$ cat src/rtl/adc_sek_pkg.sv
// Shared types and helpers for the time-shared ADC sequencer (adc_sekvencer).

package adc_sek_pkg;

  localparam int unsigned ADC_W = 12;

  typedef enum logic [1:0] {
    IDLE,
    START,
    WAIT,
    DONE
  } state_e;

  // Counter/index width for a range of n values, never narrower than one bit.
  function automatic int unsigned ch_w(input int unsigned n);
    return (n <= 32'd1) ? 32'd1 : 32'($clog2(n));
  endfunction

  function automatic logic [ADC_W-1:0] rectify(input logic [ADC_W-1:0] x,
                                               input logic [ADC_W-1:0] off);
    return (x >= off) ? x - off : off - x;
  endfunction

endpackage

$ cat src/rtl/vrsni_detektor.sv
// Per-channel peak hold: the first sample after a window restart loads directly.

module vrsni_detektor
  import adc_sek_pkg::*;
(
  input  logic             clk,
  input  logic             rst_n,
  input  logic             load,
  input  logic             restart,
  input  logic [ADC_W-1:0] d,
  output logic [ADC_W-1:0] peak
);

  logic [ADC_W-1:0] peak_q, peak_d;
  logic             first_q, first_d;

  always_comb begin
    peak_d  = peak_q;
    first_d = first_q;
    if (load) begin
      peak_d  = (first_q || (d > peak_q)) ? d : peak_q;
      first_d = 1'b0;
    end else if (restart) begin
      first_d = 1'b1;
    end
  end

  always_ff @(posedge clk or negedge rst_n) begin
    if (!rst_n) begin
      peak_q  <= '0;
      first_q <= 1'b1;
    end else begin
      peak_q  <= peak_d;
      first_q <= first_d;
    end
  end

  assign peak = peak_q;

endmodule

$ cat src/rtl/adc_sekvencer.sv
// Round-robin ADC scheduler with rectified per-channel peak publishing.
// Optional WAIT timeout with sticky error flag: define ADC_SEK_TIMEOUT_EN.

module adc_sekvencer
  import adc_sek_pkg::*;
#(
  parameter int unsigned      NCH     = 2,
  parameter int unsigned      PERIOD  = 1000,
  parameter int unsigned      WINDOW  = 64,
  parameter logic [ADC_W-1:0] OFFSET  = 12'd1900,
  parameter int unsigned      TIMEOUT = 200,
  localparam int unsigned     CH_W    = ch_w(NCH)
) (
  input  logic             clk,
  input  logic             rst_n,
  input  logic             en,
  output logic             adc_start,
  output logic [CH_W-1:0]  adc_kanal,
  input  logic             adc_done,
  input  logic [ADC_W-1:0] adc_podatak,
  output logic [ADC_W-1:0] vrednost,
  output logic [CH_W-1:0]  vrednost_kanal,
  output logic             vrednost_valid,
  output logic             greska,
  input  logic             greska_clr
);

  localparam int unsigned     P_W     = ch_w(PERIOD);
  localparam int unsigned     W_W     = ch_w(WINDOW);
  localparam logic [P_W-1:0]  P_LAST  = P_W'(PERIOD - 1);
  localparam logic [W_W-1:0]  W_LAST  = W_W'(WINDOW - 1);
  localparam logic [CH_W-1:0] CH_LAST = CH_W'(NCH - 1);

  state_e           state_q, state_d;
  logic [P_W-1:0]   tick_q, tick_d;
  logic [W_W-1:0]   win_q, win_d;
  logic [CH_W-1:0]  ch_q, ch_d;
  logic [ADC_W-1:0] vred_q, vred_d;
  logic [CH_W-1:0]  vk_q, vk_d;
  logic             tick, tmo, sample_ld, publish;
  logic [ADC_W-1:0] d, peak_sel;
  logic [ADC_W-1:0] peak [NCH];

  assign d = rectify(adc_podatak, OFFSET);

  // Slot timer free-runs while enabled; ticks that land outside IDLE are lost.
  always_comb begin
    tick   = en && (tick_q == P_LAST);
    tick_d = (!en || tick) ? '0 : tick_q + P_W'(1);
  end

  always_comb begin
    state_d   = state_q;
    adc_start = 1'b0;
    sample_ld = 1'b0;
    unique case (state_q)
      IDLE:  if (tick) state_d = START;
      START: begin
        adc_start = 1'b1;
        state_d   = WAIT;
      end
      WAIT: begin
        if (adc_done) begin
          sample_ld = 1'b1;
          state_d   = DONE;
        end else if (tmo) begin
          state_d = DONE;
        end
      end
      DONE:    state_d = IDLE;
      default: state_d = IDLE;
    endcase
  end

  assign publish = (state_q == DONE) && (win_q == W_LAST);

  always_comb begin
    ch_d   = ch_q;
    win_d  = win_q;
    vred_d = vred_q;
    vk_d   = vk_q;
    if (state_q == DONE) begin
      if (ch_q == CH_LAST) begin
        ch_d  = '0;
        win_d = (win_q == W_LAST) ? '0 : win_q + W_W'(1);
      end else begin
        ch_d = ch_q + CH_W'(1);
      end
    end
    if (publish) begin
      vred_d = peak_sel;
      vk_d   = ch_q;
    end
  end

  always_ff @(posedge clk or negedge rst_n) begin
    if (!rst_n) begin
      state_q <= IDLE;
      tick_q  <= '0;
      win_q   <= '0;
      ch_q    <= '0;
      vred_q  <= '0;
      vk_q    <= '0;
    end else begin
      state_q <= state_d;
      tick_q  <= tick_d;
      win_q   <= win_d;
      ch_q    <= ch_d;
      vred_q  <= vred_d;
      vk_q    <= vk_d;
    end
  end

`ifdef ADC_SEK_TIMEOUT_EN
  localparam int unsigned    T_W    = ch_w(TIMEOUT);
  localparam logic [T_W-1:0] T_LAST = T_W'(TIMEOUT - 1);

  logic [T_W-1:0] wait_q, wait_d;
  logic           greska_q, greska_d;

  // A timed-out conversion still counts as a sample so windows keep cadence.
  always_comb begin
    tmo      = (state_q == WAIT) && !adc_done && (wait_q == T_LAST);
    wait_d   = (state_q == WAIT) ? wait_q + T_W'(1) : '0;
    greska_d = tmo ? 1'b1 : (greska_clr ? 1'b0 : greska_q);
  end

  always_ff @(posedge clk or negedge rst_n) begin
    if (!rst_n) begin
      wait_q   <= '0;
      greska_q <= 1'b0;
    end else begin
      wait_q   <= wait_d;
      greska_q <= greska_d;
    end
  end

  assign greska = greska_q;
`else
  logic unused_clr;
  assign tmo        = 1'b0;
  assign greska     = 1'b0;
  assign unused_clr = greska_clr | (TIMEOUT == 0);
`endif

  for (genvar i = 0; i < NCH; i++) begin : g_det
    vrsni_detektor u_det (
      .clk     (clk),
      .rst_n   (rst_n),
      .load    (sample_ld && (ch_q == CH_W'(i))),
      .restart (publish && (ch_q == CH_W'(i))),
      .d       (d),
      .peak    (peak[i])
    );
  end

  assign peak_sel = peak[ch_q];

  // The fresh peak is shown in the strobe cycle itself, then held.
  assign adc_kanal      = ch_q;
  assign vrednost_valid = publish;
  assign vrednost       = publish ? peak_sel : vred_q;
  assign vrednost_kanal = publish ? ch_q : vk_q;

endmodule

$ cat config.mk
export PLATFORM = ihp-sg13g2
export DESIGN_NAME = adc_sekvencer
export DESIGN_NICKNAME = d
export VERILOG_FILES = /design/src/rtl/adc_sek_pkg.sv /design/src/rtl/vrsni_detektor.sv /design/src/rtl/adc_sekvencer.sv
export SDC_FILE = /design/constraint.sdc
export NUM_CORES = 1
export LEC_CHECK = 0
export ABC_AREA = 1
export BUFFER_PORTS_ARGS = -buffer_cell sg13g2_buf_1
export CORE_UTILIZATION = 30
export DETAILED_ROUTE_END_ITERATION = 6
export PLACE_DENSITY = 0.58
export SLEW_MARGIN = 20
export SYNTH_ARGS = -nofsm -noshare
export SYNTH_HDL_FRONTEND = slang
export SYNTH_SLANG_ARGS = --single-unit
$ cat constraint.sdc
create_clock -name clk -period 4.65 [get_ports clk]
set_input_delay 0.2325 -clock clk [delete_from_list [all_inputs] [get_ports clk]]
set_output_delay 0.2325 -clock clk [all_outputs]
set_load 0.005 [all_outputs]
==> results.toml, run 1 <==
[grt]
grt_max_degree = 17
grt_pass1_wl_um = 18340
grt_overflow = 0
grt_usage = 0.05092
grt_antenna_before_repair = 0
first_global_vias = 3049

[synthesis]
yosysWarnings = 1
yosys.area.top_type = "dfrbpq_1"
synthesis.area_um2 = 6272
syn_nets = 484
synth_sequential_area_ratio = 0.4530
synth_top_area_frac = 0.4530
synthCells = 467
synth-seq-cells = 58
yosys-top-cells-area = "dfrbpq_1 (45%), nand2_1 (15%), nand3_1 (7.1%), nand2_2 (5.0%), nor2_1 (4.6%)"
synth_cell_types = 30
synth.avg_cell_area_um2 = 13.43

[timing]
hold_viol_final = 0
drv_slew = 0
setup_viol = 0
rsz0062_at_grt = "false"
drv_fanout = 1
fmax_mhz = 368.7
finalCritPeriodShare = 0.5833
max_slew.worst_pin.slew_ns = 0.4178
fin_crit_ns = 2.712
slew_headroom = 0.8334
fin_setup_tns_ns = 0
fin_skew_ns = 0.01139

[die]
nWellTaps = 0
dieWidth_um = 179.6
start_util = 0.3114
core-area_um2 = 20140
fp.dieH_um = 179.6
rows = 37
io_pins = 34
dieArea_um2 = 32250

[drt]
dr_wl_metal4_um = 252
drt_wl_total_um = 11620
wl_metal3_um = 5160
drt_iter0_markers = 131
via_count = 3009
drt_first_pass_iters = 4
via_per_inst = 5.677
drc = 0
wl_metal2_um = 6203
drtAntennaViolNets = 0
post_drt_wl_per_cell_um = 21.92

[finish]
fin_nets = 543
fin_util = 0.3615
drive_gt1_frac = 0.1000
syn_to_final_growth_pct = 16.08
antenna_cells = 0

[clock_tree]
htree_levels = 4
hold_buffers = 0
cts_resized = 0
cts_tree = "built"
cts.reportedPaths.clkPinSlew_ns = 0.03
cts_sinks = 58
clockBufferDepth = 2
cts-root-buf = "buf_8"
insertion_delay_ns = 0.30
cts_setup_buffers = 0
numCtsBuffers = 17

[worst_setup_path]
start_kind = "input pin"
path_class = "in -> reg"
critPathRequiredTime_ns = 4.82
cp.arrival_ns = 2.88
path_max_fanout = 8
cp-end-kind = "flop"

[hold_path]
hold_path.class = "in -> reg"

[placed_design]
gp_congestion = 0.4528
dp_hpwl_um = 8931
port_buffers = 31

[power]
power.leakage_nw = 836.6
p_total_w = 0.001469
powerDensity_nw_per_um2 = 201.8
peakVddDrop_mv = 4.216

[outcome]
violations = "max-fanout violations"
outcome = "finished with violations"

[flow_run]
cap_violations = 0
-- flip-flops by register name, indices dropped and copies added (netlist names) --
name	count
g_det.u_det.peak	24
tick_q	10
vk_q	1
win_q	6
g_det.u_det.first_q	2
vred_q	12
state_q	2
adc_kanal	1
-- power breakdown --
group          switching, W  internal (W)
clock              0.000194      0.000517
combinational     0.0000574     0.0000241
sequential      0.000000617      0.000675
total              0.000252       0.00122
-- synth_stat cells --
cell type  count
a21o_1         2
a21oi_1        7
a21oi_2        1
a22oi_1        5
and2_1         1
buf_1          6
buf_4          2
buf_8          3
dfrbpq_1      58
inv_1         53
inv_2          1
inv_4          1
nand2_1      130
nand2_2       29
nand2b_1      10
nand3_1       49
nand3b_1       2
nand4_1        5
nor2_1        40
nor2_2         1
nor2b_1        7
nor2b_2        1
nor3_1        14
nor3_2         1
nor4_1         2
nor4_2         1
o21ai_1       23
tielo          1
xnor2_1        9
xor2_1         2
-- through the flow --
step / worst slack [ns] / area, um2 / hold WS [ns] / std cells
detailed placement: 1.648 / 6499 / 0.2646 / 507
global route: 1.635 / 7281 / 0.1331 / 530
floorplan: 2.634 / 6272 / 0.2441 / 467
global placement: 1.692 / 6499 / 0.2562 / 507
CTS: 1.933 / 7281 / 0.1247 / 530
finish: 1.938 / 7281 / 0.1369 / 530
-- cells in the final DEF, fill, tap and decap left out --
cell type	count
a21o_1	2
a21oi_1	7
a21oi_2	1
a22oi_1	5
and2_1	1
buf_1	51
buf_16	16
buf_8	1
dfrbpq_1	58
inv_1	59
inv_2	1
inv_4	1
nand2_1	130
nand2_2	29
nand2b_1	10
nand3_1	49
nand3b_1	2
nand4_1	5
nor2_1	40
nor2_2	1
nor2b_1	7
nor2b_2	1
nor3_1	14
nor3_2	1
nor4_1	2
nor4_2	1
o21ai_1	23
tielo	1
xnor2_1	9
xor2_1	2
-- final timing paths --
path                       cells after the start               startpoint  slack, ns                 endpoint
max reg2reg                                   14  g_det[0].u_det.peak[11]       3.02  g_det[0].u_det.peak[11]
min in group asynchronous                      1                    rst_n       0.20   g_det[1].u_det.peak[9]
max in group asynchronous                      4                    rst_n       3.64                vred_q[0]
min reg2reg                                    1                tick_q[0]       0.27                tick_q[0]
max                                           23           adc_podatak[3]       1.94  g_det[0].u_det.peak[11]
min                                            3                       en       0.14                tick_q[0]
-- worst max-delay path: stages --
cell     delay (ns)
buf_1          0.09
nand2_2        0.09
nand2_2        0.08
nand2_2        0.08
nand2_1        0.05
nand4_1        0.30
nand2_2        0.13
buf_1          0.19
inv_4          0.06
o21ai_1        0.10
xnor2_1        0.21
nor2_1         0.08
a21oi_2        0.08
nor2b_2        0.13
nand2_1        0.07
nor2_2         0.08
nand4_1        0.11
nand2_1        0.07
nand2_2        0.11
nand2_2        0.11
buf_1          0.26
nand2_1        0.10
nand2_1        0.04
-- cell families (layout without fill, tap and decap cells) --
group / Yosys count / in the layout / synth area share
compound gates: 38 / 38 / 0.05840
xor+xnor: 11 / 11 / 0.02546
buf+inv: 66 / 129 / 0.07174
flops: 58 / 58 / 0.4530
other cells: 1 / 1 / 0.001157
simple gates: 293 / 293 / 0.3902
-- final cells by class --
class                           instances  area (um2)
Timing Repair Buffer                   51       370.1
Sequential cell                        58        2841
Inverter                               55       306.6
Multi-Input combinational cell        342        2974
Clock buffer                           17       749.3
Fill cell                            1330       12860
Tie cell                                1       7.258
Clock inverter                          6       32.66
-- per-layer routing --
metal,vias up,part of all wire,global-route usage
Metal1,1656,-,-
Metal2,1316,0.53,0.1233
Metal3,35,0.44,0.08424
Metal4,2,0.022,0
Metal5,-,0.000086,0
Power figures use the tool's default switching activity.
==> run 2: changes to the inputs <==
--- a/config.mk
+++ b/config.mk
@@ -5,11 +5,11 @@
 export SDC_FILE = /design/constraint.sdc
 export NUM_CORES = 1
 export LEC_CHECK = 0
-export ABC_AREA = 1
+export ABC_AREA = 0
 export BUFFER_PORTS_ARGS = -buffer_cell sg13g2_buf_1
 export CORE_UTILIZATION = 30
 export DETAILED_ROUTE_END_ITERATION = 6
-export PLACE_DENSITY = 0.58
+export PLACE_DENSITY = 0.57
 export SLEW_MARGIN = 20
 export SYNTH_ARGS = -nofsm -noshare
 export SYNTH_HDL_FRONTEND = slang
==> constraint.sdc (replaced) <==
create_clock -name clk -period 2.61 [get_ports clk]
set_input_delay 0.1305 -clock clk [delete_from_list [all_inputs] [get_ports clk]]
set_output_delay 0.1305 -clock clk [all_outputs]
set_load 0.005 [all_outputs]
==> run 2 against run 1 <==
  * The run still ends with max-fanout violations unresolved
  * Largest power group unchanged
  * Routed wire length increased by 30%
  * Non-clock buffer count increased by 26
  * Largest cell class unchanged
  * Via count increased by 28%
  * Cell area increased by 17%
  * Utilization decreased by 2.6 points
==> results.toml, run 2 <==
[synthesis]
synth.avg_cell_area_um2 = 15.16
synth_common_cells = "dfrbpq_1 (58), o21ai_1 (48), nand2_1 (44)"
syn_nets = 526
synth-seq-cells = 58
synth_top_area_frac = 0.3682
yosys-top-cells-area = "dfrbpq_1 (37%), mux2_1 (6.6%), o21ai_1 (5.6%), xnor2_1 (5.5%), nand2_1 (4.1%)"
synthesis.area_um2 = 7717
yosysWarnings = 1
synth-compound-area-share = 0.1596
synth_most_common_cell = "dfrbpq_1"
synth_cell_types = 38
yosys.area_share.simple = 0.2307
synthCells = 509
synth_comb_area_leader = "simple AND/OR/NAND/NOR gates"
synth-xor-area-share = 0.06584
synth_ff_type = "dfrbpq_1"
synth.area.mux_share = 0.08136
synth_sequential_area_ratio = 0.3682
yosys.area.top_type = "dfrbpq_1"

[finish]
fin_nets = 581
layout_commonest_cell = "buf_1"
fillers = 1664
drive_gt1_frac = 0.05986
fin_util = 0.3358
antenna_cells = 0
instances_no_fill = 568
largest_reg_flops = 24
layout_common_cells = "buf_1 (76), dfrbpq_1 (58), o21ai_1 (48)"
syn_to_final_growth_pct = 10.42

[timing]
fmax_mhz = 462.2
hold_viol_final = 0
finalHoldWorstSlack_ns = 0.05251
drv_slew = 0
drv_fanout = 1
fin_setup_tns_ns = 0
slew_headroom = 0.8644
fin_crit_ns = 2.164
finalCritPeriodShare = 0.8290
rsz0062_at_grt = "false"
setup_viol = 0
max_slew.worst_pin.slew_ns = 0.3400
fin_skew_ns = 0.004229

[power]
powerDensity_nw_per_um2 = 316.7
sw_frac_of_total = 0.1770
combPwrFrac = 0.080
power.leakage_nw = 1095
p_seq_frac = 0.454
clkPwrFrac = 0.466
p_total_w = 0.002699
p_sw_w = 0.0004776
intPower_w = 0.002220
peakVddDrop_mv = 2.299

[clock_tree]
hold_buffers = 0
cts_sinks = 58
cts_resized = 0
insertion_delay_ns = 0.29
cts_setup_buffers = 0
clockBufferDepth = 2
cts_tree = "built"
numCtsBuffers = 17
cts-root-buf = "buf_8"
cts.reportedPaths.clkPinSlew_ns = 0.03
htree_levels = 4

[grt]
grt_max_degree = 17
grt_pass1_wl_um = 24850
grt_antenna_before_repair = 0
grt_overflow = 0
first_global_vias = 3900
grt_usage = 0.05423

[die]
dieWidth_um = 195.4
io_pins = 34
start_util = 0.3041
rows = 42
fp.dieH_um = 195.4
nWellTaps = 0
dieArea_um2 = 38170
core-area_um2 = 25380

[worst_setup_path]
crit_start = "adc_podatak[9]"
cp.arrival_ns = 2.33
path_max_fanout = 8
cp-end-kind = "flop"
regToRegStartpoint = "g_det[1].u_det.peak[7]"
path_class = "in -> reg"
critPathRequiredTime_ns = 2.78
start_kind = "input pin"

[outcome]
violations = "max-fanout violations"
outcome = "finished with violations"

[placed_design]
dp_hpwl_um = 11880
gp_congestion = 0.4721
placedCellCount = 545
port_buffers = 31

[drt]
via_per_inst = 6.761
drtAntennaViolNets = 0
drc = 0
post_drt_wl_per_cell_um = 26.56
drt_wl_total_um = 15090
drt_first_pass_iters = 4
via_count = 3840
drt_iter0_markers = 279

[flow_run]
cap_violations = 0

[hold_path]
hp-start = "en"
hold_path.class = "in -> reg"
-- run 2: cell count changes after synthesis, moves of 12 or more --
cell,change
a21oi_1,+20
a221oi_1,+16
and2_1,+12
buf_1,+12
inv_1,-25
mux2_1,+28
nand2_1,-86
nand2_2,-27
nand3_1,-38
o21ai_1,+25
xnor2_1,+20
-- run 2: worst max-delay path, cell delays in order --
cell	delay (ns)
buf_1	0.13
nand3_1	0.25
a22oi_1	0.21
mux2_1	0.21
a21o_1	0.13
nor4_1	0.31
nand4_1	0.16
nor3_1	0.11
a221oi_1	0.07
o21ai_1	0.13
buf_1	0.26
mux2_2	0.23
-- run 2: kinds of logic (layout without fill, tap and decap cells) --
family / after synthesis / count (layout)
other: 1 / 1
AOI/OAI and AO/OA: 117 / 117
buffers and inverters: 71 / 130
and+or+nand+nor: 193 / 193
xor gates and xnor gates: 35 / 35
DFF: 58 / 58
muxes: 34 / 34
-- run 2: through the flow --
| stage | cell area, um2 | setup WS (ns) |
|---|---|---|
| after floorplan | 7717 | 0.6675 |
| after global placement | 7738 | 0.2221 |
| after detailed placement | 7738 | 0.1993 |
| after CTS | 8520 | 0.4906 |
| after global routing | 8520 | 0.2607 |
| final | 8520 | 0.4463 |
-- run 2: final timing paths --
check                      slack, ns                     end  depth (start not counted)
max in group asynchronous       1.90  g_det[0].u_det.peak[8]                          3
min reg2reg                     0.28                win_q[1]                          1
max                             0.45  g_det[1].u_det.peak[4]                         12
min                             0.05               tick_q[2]                          2
min in group asynchronous       0.15               tick_q[0]                          1
max reg2reg                     0.49  g_det[1].u_det.peak[4]                         11
-- run 2: layer usage --
layer   vias to the layer above  GRT usage  wire length (um)
Metal4                        0   0.001159               469
Metal2                     1787     0.1442              8458
Metal5                        -          0                 0
Metal3                       95    0.07914              6157
Metal1                     1958          -                 -
-- run 2: cell type report --
| class | count | area (um2) | share of cell area |
|---|---|---|---|
| tie cells | 1 | 7.258 | 0.0008518 |
| flip-flops and latches | 58 | 2841 | 0.3335 |
| repair buffers | 77 | 575.2 | 0.06750 |
| inverters | 30 | 166.9 | 0.01959 |
| multi-input cells | 379 | 4148 | 0.4868 |
| clock buffers | 17 | 749.3 | 0.08795 |
| clock inverters | 6 | 32.66 | 0.003833 |
-- run 2: power groups by stage --
stage                     sequential [W]  combinational, W  clock, W
final                            0.00123          0.000215   0.00126
after global routing             0.00123          0.000240   0.00131
after CTS                        0.00123          0.000214   0.00127
after detailed placement         0.00124          0.000213         0
after global placement           0.00124          0.000208         0
after floorplan                  0.00123          0.000170         0
